## src/rtl/td4_pkg.sv

```systemverilog
// td4_pkg: opcode values, FSM states and ALU operand selects shared by the TD4 core.
package td4_pkg;
    localparam logic [3:0] OP_ADD_A = 4'b0000;
    localparam logic [3:0] OP_MOV_AB = 4'b0001;
    localparam logic [3:0] OP_IN_A = 4'b0010;
    localparam logic [3:0] OP_MOV_AI = 4'b0011;
    localparam logic [3:0] OP_MOV_BA = 4'b0100;
    localparam logic [3:0] OP_ADD_B = 4'b0101;
    localparam logic [3:0] OP_IN_B = 4'b0110;
    localparam logic [3:0] OP_MOV_BI = 4'b0111;
    localparam logic [3:0] OP_OUT_B = 4'b1001;
    localparam logic [3:0] OP_OUT_I = 4'b1011;
    localparam logic [3:0] OP_JNC = 4'b1110;
    localparam logic [3:0] OP_JMP = 4'b1111;
    typedef enum logic {ST_FETCH, ST_EXEC} state_t;
    typedef enum logic [1:0] {SRC_A, SRC_B, SRC_IN, SRC_ZERO} src_t;
endpackage

```

## src/rtl/td4_alu.sv

```systemverilog
// td4_alu: selects one of {A, B, in_port, 0} and adds the immediate (or 0) with carry-out.
module td4_alu
    import td4_pkg::*;
#(
    parameter int DATA_W = 4
) (
    input  src_t              src,
    input  logic [DATA_W-1:0] a,
    input  logic [DATA_W-1:0] b,
    input  logic [DATA_W-1:0] in_port,
    input  logic [DATA_W-1:0] imm,
    input  logic              use_imm,
    output logic [DATA_W-1:0] sum,
    output logic              cout
);
    logic [DATA_W-1:0] opnd, addend;
    always_comb begin
        opnd = src == SRC_A ? a : src == SRC_B ? b : src == SRC_IN ? in_port : '0;
        addend = use_imm ? imm : '0;
    end
    assign {cout, sum} = {1'b0, opnd} + {1'b0, addend};
endmodule

```

## src/rtl/td4_core_param.sv

```systemverilog
// td4_core_param: 2-cycle FETCH/EXEC accumulator core running the TD4 instruction set
// from an external synchronous ROM, with carry-conditional jumps and run/halt control.
module td4_core_param
    import td4_pkg::*;
#(
    parameter int DATA_W = 4,
    parameter int ADDR_W = 4,
    localparam int INSTR_W = 4 + DATA_W
) (
    input  logic               clk0,
    input  logic               rst,
    input  logic               run,
    output logic [ADDR_W-1:0]  rom_addr,
    output logic               rom_rd,
    input  logic [INSTR_W-1:0] rom_data,
    input  logic [DATA_W-1:0]  in_port,
    output logic [DATA_W-1:0]  out_port,
    output logic               carry,
    output logic [ADDR_W-1:0]  pc,
    output logic               retire
);
    state_t st, st_nx;
    src_t src;
    logic [DATA_W-1:0] a, b, res, imm;
    logic [3:0] op;
    logic use_imm, wr_a, wr_b, wr_o, is_add, jmp, cout;
    assign op = rom_data[INSTR_W-1 -: 4];
    assign imm = rom_data[DATA_W-1:0];
    assign rom_addr = pc;
    assign rom_rd = !rst && st == ST_FETCH && run;
    always_comb begin
        st_nx = (st == ST_FETCH && run) ? ST_EXEC : ST_FETCH;
        src = SRC_ZERO;
        use_imm = 1'b1;
        wr_a = 1'b0;
        wr_b = 1'b0;
        wr_o = 1'b0;
        is_add = 1'b0;
        jmp = 1'b0;
        case (op)
            OP_ADD_A: begin src = SRC_A; wr_a = 1'b1; is_add = 1'b1; end
            OP_ADD_B: begin src = SRC_B; wr_b = 1'b1; is_add = 1'b1; end
            OP_MOV_AI: wr_a = 1'b1;
            OP_MOV_BI: wr_b = 1'b1;
            OP_MOV_AB: begin src = SRC_B; use_imm = 1'b0; wr_a = 1'b1; end
            OP_MOV_BA: begin src = SRC_A; use_imm = 1'b0; wr_b = 1'b1; end
            OP_IN_A: begin src = SRC_IN; use_imm = 1'b0; wr_a = 1'b1; end
            OP_IN_B: begin src = SRC_IN; use_imm = 1'b0; wr_b = 1'b1; end
            OP_OUT_B: begin src = SRC_B; use_imm = 1'b0; wr_o = 1'b1; end
            OP_OUT_I: wr_o = 1'b1;
            OP_JMP: jmp = 1'b1;
            OP_JNC: jmp = !carry;
            default: ;
        endcase
    end
    td4_alu #(.DATA_W(DATA_W)) u_alu (
        .src(src), .a(a), .b(b), .in_port(in_port), .imm(imm),
        .use_imm(use_imm), .sum(res), .cout(cout)
    );
    // Carry is read by JNC before being overwritten here, so the condition sees the old flag.
    always_ff @(posedge clk0 or posedge rst) begin
        if (rst) begin
            st <= ST_FETCH;
            a <= '0;
            b <= '0;
            out_port <= '0;
            carry <= 1'b0;
            pc <= '0;
            retire <= 1'b0;
        end else begin
            st <= st_nx;
            retire <= st == ST_EXEC;
            if (st == ST_EXEC) begin
                if (wr_a) a <= res;
                if (wr_b) b <= res;
                if (wr_o) out_port <= res;
                carry <= is_add & cout;
                pc <= jmp ? imm[ADDR_W-1:0] : pc + ADDR_W'(1);
            end
        end
    end
endmodule

```

## config.mk

```make
export PLATFORM = asap7
export DESIGN_NAME = td4_core_param
export DESIGN_NICKNAME = d
export VERILOG_FILES = /design/src/rtl/td4_pkg.sv /design/src/rtl/td4_alu.sv /design/src/rtl/td4_core_param.sv
export SDC_FILE = /design/constraint.sdc
export NUM_CORES = 1
export LEC_CHECK = 0
export BUFFER_PORTS_ARGS = -buffer_cell BUFx3_ASAP7_75t_R
export CAP_MARGIN = 0
export CORE_UTILIZATION = 45
export CORNER = BC
export CTS_BUF_LIST = BUFx4_ASAP7_75t_R BUFx8_ASAP7_75t_R
export DETAILED_ROUTE_END_ITERATION = 8
export GPL_TIMING_DRIVEN = 0
export PLACE_DENSITY = 0.8
export SYNTH_ARGS = -nofsm -noshare
export SYNTH_HDL_FRONTEND = slang
export SYNTH_SLANG_ARGS = --single-unit
```

## constraint.sdc

```tcl
# times in ps, capacitances in fF
create_clock -name clk0 -period 270 [get_ports clk0]
set_input_delay 54 -clock clk0 [delete_from_list [all_inputs] [get_ports clk0]]
set_output_delay 54 -clock clk0 [all_outputs]
set_load 3 [all_outputs]
```

==> summary.txt, run 1 <==
========================================================================================
Outcome                                                                     finished clean
Ratio of routed vias to standard cells                                              5.80
Overall die width                                                                8.63 um
Pin count of the biggest net entering global routing                                  21
Main area contributors after synthesis                                      DFFASRHQNx1_ASAP7_75t_R (36%), OA21x2_ASAP7_75t_R (8.8%), NAND2x1_ASAP7_75t_R (7.1%)
Detailed-router iteration count before antenna repair                                  4
Mean cell area of the mapped netlist                                           0.134 um2
Required time worst endpoint                                                      216 ps
M3 layer wire length in the routed design                                         179 um
Nets@finish                                                                          215
Startpoint types                                                              input port
Internal power consumption                                                    0.000307 W
Tot Pwr                                                                       0.000476 W
Portion of synthesized cell area occupied by the leading cell type                 36.4%
Number of buffers created by CTS                                                       3
Fmax                                                                            4.68 GHz
Initial Util                                                                       46.3%
Antenna Diode Count                                                                    0
Placer congestion estimate                                                         0.501
# Post-CTS Setup Buffers                                                               0
Transition at the pin with the smallest max-transition slack                      122 ps
Detail Route M4 WL                                                                 28 um
Count of vias placed by the detailed router                                         1427
Type of the worst setup path                                                input port to output pin
Estimated wirelength of the detail-placed design                                  281 um
IO Port Bufs                                                                          29
Post-Route WL                                                                     346 um
Worst-skew pair later-pin latency                                                  38 ps
Prevailing post-synth register cell                                         DFFASRHQNx1_ASAP7_75t_R
Share of total power in sequential cells                                           36.3%
Global-route total usage across every layer                                        6.13%
Endpoints failing setup                                                                0
DRC violation count after routing                                                      0
Synthesis Warnings                                                                     1
Die Y                                                                            8.63 um
Clk sink count                                                                        19
Wire length of the first global-routing pass                                      593 um
HP Class                                                                    input port to register
Total gr overflow                                                                      0
M2 Wirelength                                                                     126 um
Fraction of final layout cells sized beyond drive strength 1                       43.9%
TNS Setup                                                                           0 ps
CTS tree                                                                           built
Worst supply voltage drop on vdd                                               0.00407 V
Number of cells produced by synthesis                                                147
Worst slew margin relative to its limit                                            61.8%
Overall die area                                                                74.4 um2
Final cell count without fillers                                                     246
Sequential area share after synthesis                                              36.4%
Final Max Tran Viols                                                                   0
Switch share                                                                       35.4%
Synth cell types                                                                      32
Leak pwr                                                                         14.2 nW
Growth of design area from synthesis to finish                                     26.0%
Final ANT Viol Nets                                                                    0
Async set-or-reset flop fraction in the synthesized netlist                         100%
Area of the core region                                                         42.7 um2
Hold-fix buffers at CTS                                                                0
Logic pwr share                                                                    49.2%
Worst-path clk slew                                                                16 ps
Tmin final                                                                        214 ps
# fillers                                                                            225
Total of flip-flops plus latches after synthesis                                      19
Number of placement rows                                                              24
Final count of hold timing violations                                                  0
Arr. time, crit path                                                              160 ps
Clock Root Buffer                                                           BUFx4_ASAP7_75t_R
Maximum fanout along the worst path                                                   20
Number of instances resized during post-cts repair                                     0
Unrepaired setup endpoints after global routing                                       no
Top-level I/O count                                                                   30
Detailed Route Iter0 Violations                                                       28
Buffer depth of the longest clock path                                                 2
Power density normalized to cell area                                       19100 nW/um2
Clock network fraction of design power                                             14.4%
Number of global-route vias before repair                                           1384
Leading area contributor after synthesis                                    DFFASRHQNx1_ASAP7_75t_R
Worst clock skew on the final layout                                             1.79 ps
H-tree levels                                                                          1
# Max-Cap Violations                                                                   0
Number of placed instances, taps included                                            242
Critical Path End Type                                                        output pin
Detailed-route wire length per cell                                              1.41 um
Net switching power                                                           0.000168 W
Portion of the clock cycle consumed by the worst path in the final layout          79.1%
Post-Syn Area                                                                   19.8 um2
========================================================================================
-- synth_stat cells, types with 2 or more instances --
master                   instances
NAND2x1_ASAP7_75t_R             16
OR2x2_ASAP7_75t_R                2
DFFASRHQNx1_ASAP7_75t_R         19
INVx1_ASAP7_75t_R               20
BUFx2_ASAP7_75t_R                8
OR2x6_ASAP7_75t_R                2
OR3x4_ASAP7_75t_R                2
AND2x2_ASAP7_75t_R               7
AO21x1_ASAP7_75t_R               9
OA31x2_ASAP7_75t_R               2
XNOR2x2_ASAP7_75t_R              4
NAND3x1_ASAP7_75t_R              2
AND3x4_ASAP7_75t_R               2
AND3x1_ASAP7_75t_R               4
AO22x1_ASAP7_75t_R               3
OR3x1_ASAP7_75t_R                2
OR4x1_ASAP7_75t_R                2
NOR2x1_ASAP7_75t_R              10
MAJx2_ASAP7_75t_R                2
OA21x2_ASAP7_75t_R              17
-- power by group through the flow --
stage          Clock [W]  Sequential [W]  Combinational (W)
6_report       0.0000687        0.000173           0.000234
3_3_place_gp           0        0.000174           0.000233
5_1_grt        0.0000729        0.000175           0.000245
2_1_floorplan          0        0.000171           0.000173
3_5_place_dp           0        0.000175           0.000235
4_1_cts        0.0000697        0.000173           0.000236
-- state kept, by name, summed over array words and instances (netlist names) --
| signal | count |
|---|---|
| a | 4 |
| b | 4 |
| carry | 1 |
| out_port | 4 |
| pc | 4 |
| retire | 1 |
| st | 1 |
-- logic make-up after synthesis --
| group | share of synthesized area [%] |
|---|---|
| compound gates | 21.0 |
| simple gates | 27.7 |
| fa+ha+maj | 2.36 |
| buf+inv | 8.11 |
| flops | 36.4 |
| other cells | 0.221 |
| xor+xnor | 4.13 |
-- critical path, stage by stage --
cell	delay, ps
BUFx3_ASAP7_75t_R	9
INVx1_ASAP7_75t_R	46
AND2x2_ASAP7_75t_R	34
BUFx3_ASAP7_75t_R	15
-- final cells by class --
cell class	instances	area [um2]	share of cell area [%]
multi-input combinational	98	10.9	43.9
sequential	19	7.20	28.9
timing repair buffer	29	2.54	10.2
tap	48	1.40	5.62
inverter	20	0.875	3.51
tie	19	0.831	3.34
buffer	9	0.729	2.93
clock buffer	4	0.408	1.64
-- worst paths after layout --
kind | cells after the start | end | slack (ps) | startpoint
setup / recovery | 4 | rom_rd | 56 | rst
hold / removal | 2 | st$_DFF_PP0_ | 25 | run
setup reg to reg | 8 | out_port[2]$_DFFE_PP0P_ | 60 | a[1]$_DFFE_PP0P_
hold reg to reg | 2 | a[2]$_DFFE_PP0P_ | 48 | a[2]$_DFFE_PP0P_
max in group asynchronous | 2 | b[0]$_DFFE_PP0P_ | 209 | rst
min in group asynchronous | 2 | retire$_DFF_PP0_ | 42 | rst
-- cells in the final DEF (no fill, tap or decap), types with 3 or more instances in the layout --
cell type / synthesis / layout
XNOR2x2_ASAP7_75t_R: 4 / 4
TIEHIx1_ASAP7_75t_R: 1 / 19
AO22x1_ASAP7_75t_R: 3 / 3
NAND2x1_ASAP7_75t_R: 16 / 16
DFFASRHQNx1_ASAP7_75t_R: 19 / 19
OA21x2_ASAP7_75t_R: 17 / 17
INVx1_ASAP7_75t_R: 20 / 20
AND3x1_ASAP7_75t_R: 4 / 4
BUFx3_ASAP7_75t_R: 0 / 29
AO21x1_ASAP7_75t_R: 9 / 9
AND2x2_ASAP7_75t_R: 7 / 7
NOR2x1_ASAP7_75t_R: 10 / 10
BUFx4_ASAP7_75t_R: 0 / 4
BUFx2_ASAP7_75t_R: 8 / 8
-- metal layers --
metal | up-vias | part of all wire, % | global-route usage (%)
M1 | 555 | - | -
M2 | 786 | 36 | 12.9
M6 | 0 | 0 | 0
M7 | - | 0 | 0
M4 | 17 | 8.1 | 1.96
M5 | 0 | 3.5 | 2.05
M3 | 69 | 52 | 12.8
-- per-stage QoR --
stage               hold slack (ps)  utilization, %  cell area, um2  setup WS, ps
finish                         25.4            58.3            24.9          56.4
global route                   24.1            58.3            24.9          49.5
CTS                            25.5            58.3            24.9          54.7
detailed placement             47.7            57.4            24.5          17.7
global placement               47.3            57.4            24.5          19.5
floorplan                      46.1               -            20.6          46.7
Note: power is estimated with default switching activity, not from simulation.
==> run 2: changes to the inputs <==
ABC_AREA = 1   (was default)
clock period = 198 ps   (was 270 ps; I/O delays follow)
==> run 2 against run 1 <==
Via count shrank 3.0%. Power increased by 25%. Hold slack lost 16 ps. Sequential cell count is the same. Cell count is 4.5% higher. Critical endpoint unchanged.
==> summary.txt, run 2 <==
========================================================================================
Die Y                                                                            8.64 um
Finished layout cell area                                                       24.9 um2
Overall die area                                                                74.6 um2
Worst slew margin relative to its limit                                            60.9%
Most frequent cells in the layout                                           INVx1_ASAP7_75t_R (31), BUFx3_ASAP7_75t_R (29), NOR2x1_ASAP7_75t_R (22), DFFASRHQNx1_ASAP7_75t_R (19), TIEHIx1_ASAP7_75t_R (19)
Clk sink count                                                                        19
Async set-or-reset flop fraction in the synthesized netlist                         100%
Wire length of the first global-routing pass                                      562 um
Smallest hold slack                                                              9.79 ps
Number of buffers created by CTS                                                       3
Detailed Route Iter0 Violations                                                       11
Internal power consumption                                                    0.000364 W
Antenna Diode Count                                                                    0
Transition at the pin with the smallest max-transition slack                      125 ps
Prevailing post-synth register cell                                         DFFASRHQNx1_ASAP7_75t_R
Final cell count without fillers                                                     257
Global-route total usage across every layer                                        5.81%
Share of total power in sequential cells                                           35.4%
Footprint of the flip-flops and latches                                         7.20 um2
DRC violation count after routing                                                      0
Switch share                                                                       38.8%
Number of global-route vias before repair                                           1362
Critical Path End Type                                                        output pin
Number of placed instances, taps included                                            253
M3 layer wire length in the routed design                                         159 um
Worst-skew pair later-pin latency                                                  39 ps
Count of vias placed by the detailed router                                         1384
Leading area contributor after synthesis                                    DFFASRHQNx1_ASAP7_75t_R
Total gr overflow                                                                      0
IO Port Bufs                                                                          29
Outcome                                                                     finished clean
Most frequent cells after synthesis                                         INVx1_ASAP7_75t_R (31), NOR2x1_ASAP7_75t_R (22), DFFASRHQNx1_ASAP7_75t_R (19)
Initial Util                                                                       46.4%
Startpoint of the worst-slack reg-to-reg timing path                        st$_DFF_PP0_
Unrepaired setup endpoints after global routing                                       no
Maximum fanout along the worst path                                                   20
Nets@finish                                                                          226
Net switching power                                                           0.000231 W
# Max-Cap Violations                                                                   0
Pin count of the biggest net entering global routing                                  21
Fmax                                                                            5.23 GHz
H-tree levels                                                                          1
Mean cell area of the mapped netlist                                           0.125 um2
Hold Path Origin                                                                     run
Number of placement rows                                                              24
Final Max Tran Viols                                                                   0
Worst-path clk slew                                                                17 ps
Portion of synthesized cell area occupied by the leading cell type                 36.4%
Clock network fraction of design power                                             14.4%
Sequential area share after synthesis                                              36.4%
Total of flip-flops plus latches after synthesis                                      19
Overall die width                                                                8.64 um
Growth of design area from synthesis to finish                                     25.7%
Synth cell types                                                                      27
Main area contributors after synthesis                                      DFFASRHQNx1_ASAP7_75t_R (36%), NOR2x1_ASAP7_75t_R (9.7%), INVx1_ASAP7_75t_R (6.8%)
Detailed-router iteration count before antenna repair                                  2
Origin of the worst setup path                                                       rst
Hold-fix buffers at CTS                                                                0
Top-level I/O count                                                                   30
Detailed-route wire length per cell                                              1.29 um
Placer congestion estimate                                                         0.508
Leak pwr                                                                         12.6 nW
Tmin final                                                                        191 ps
DP Area                                                                         24.5 um2
Arr. time, crit path                                                              152 ps
Multi-input logic area                                                          10.4 um2
HP Class                                                                    input port to register
Global routing M3 resource utilization                                             11.6%
Cell depth of the worst flop-to-flop path                                              6
Post-Route WL                                                                     331 um
Worst clock skew on the final layout                                             1.91 ps
Endpoints failing setup                                                                0
Area of the core region                                                         42.7 um2
# Post-CTS Setup Buffers                                                               0
Final ANT Viol Nets                                                                    0
M2 Wirelength                                                                     124 um
Detail Route M4 WL                                                                 39 um
Required time worst endpoint                                                      158 ps
Number of instances resized during post-cts repair                                     0
M4 usage                                                                           3.48%
Final count of hold timing violations                                                  0
Ratio of routed vias to standard cells                                              5.39
Logic pwr share                                                                    50.2%
CTS tree                                                                           built
M2 capacity usage during global routing                                            11.9%
Fraction of final layout cells sized beyond drive strength 1                       31.1%
Estimated wirelength of the detail-placed design                                  285 um
Buffer depth of the longest clock path                                                 2
Worst supply voltage drop on vdd                                               0.00367 V
Startpoint types                                                              input port
Top Usage Layer GRT                                                                   M2
Post-Syn Area                                                                   19.8 um2
Power density normalized to cell area                                       23900 nW/um2
Number of cells produced by synthesis                                                158
Synthesis Warnings                                                                     1
Most common cell after layout, fill and taps aside                          INVx1_ASAP7_75t_R
# fillers                                                                            255
Worst hold path depth                                                                  2
Clock Root Buffer                                                           BUFx4_ASAP7_75t_R
Portion of the clock cycle consumed by the worst path in the final layout          96.5%
Library cell with the highest instance count after synthesis                INVx1_ASAP7_75t_R
Type of the worst setup path                                                input port to output pin
========================================================================================
## run 2: area by class of cell
| type | count | area share (%) |
|---|---|---|
| Tap cell | 48 | 5.62 |
| Clock buffer | 3 | 1.23 |
| Sequential cell | 19 | 28.9 |
| Buffer | 8 | 2.34 |
| Multi-Input combinational cell | 96 | 41.9 |
| Tie cell | 19 | 3.34 |
| Clock inverter | 1 | 0.234 |
| Timing Repair Buffer | 29 | 10.2 |
| Inverter | 34 | 6.21 |
## run 2: critical path, cell delays in order
cell	delay, ps
BUFx3_ASAP7_75t_R	10
INVx1_ASAP7_75t_R	52
AND3x1_ASAP7_75t_R	32
BUFx3_ASAP7_75t_R	15
## run 2: metal layers
metal	up-vias	share of wire, %
M1	564	-
M2	746	37
M3	63	48
M4	11	12
M5	0	2.1
M6	0	0
M7	-	0
## run 2: cell families after synthesis
logic type | Yosys count | share of synthesized area (%)
other | 1 | 0.221
XOR/XNOR | 3 | 2.50
AND/OR/NAND/NOR | 55 | 28.8
flip-flops | 19 | 36.4
buffers and inverters | 42 | 10.7
AO/OA/AOI/OAI | 37 | 20.4
adder cells (fa/ha/maj) | 1 | 1.03
## run 2: final timing paths
check	end	slack, ps
max	rom_rd	7
min	st$_DFF_PP0_	10
max reg2reg	out_port[3]$_DFFE_PP0P_	21
min reg2reg	carry$_DFFE_PP0P_	40
max in group asynchronous	a[2]$_DFFE_PP0P_	151
min in group asynchronous	retire$_DFF_PP0_	27
## run 2: per-stage QoR
step	setup WS, ps	TNS [ps]	utilization (%)	power [W]
finish	6.86	0	58.3	0.000595
detailed placement	-23.1	-208	57.5	0.000515
CTS	5.03	0	58.3	0.000600
floorplan	6.21	0	-	0.000430
global placement	-23.0	-206	57.5	0.000512
global route	1.40	0	58.3	0.000615
## run 2: power groups by stage
| stage | clock network (W) | registers, W | logic, W |
|---|---|---|---|
| 2_1_floorplan | 0 | 0.000212 | 0.000218 |
| 3_3_place_gp | 0 | 0.000214 | 0.000298 |
| 3_5_place_dp | 0 | 0.000215 | 0.000300 |
| 4_1_cts | 0.0000870 | 0.000211 | 0.000301 |
| 5_1_grt | 0.0000905 | 0.000213 | 0.000312 |
| 6_report | 0.0000857 | 0.000211 | 0.000298 |
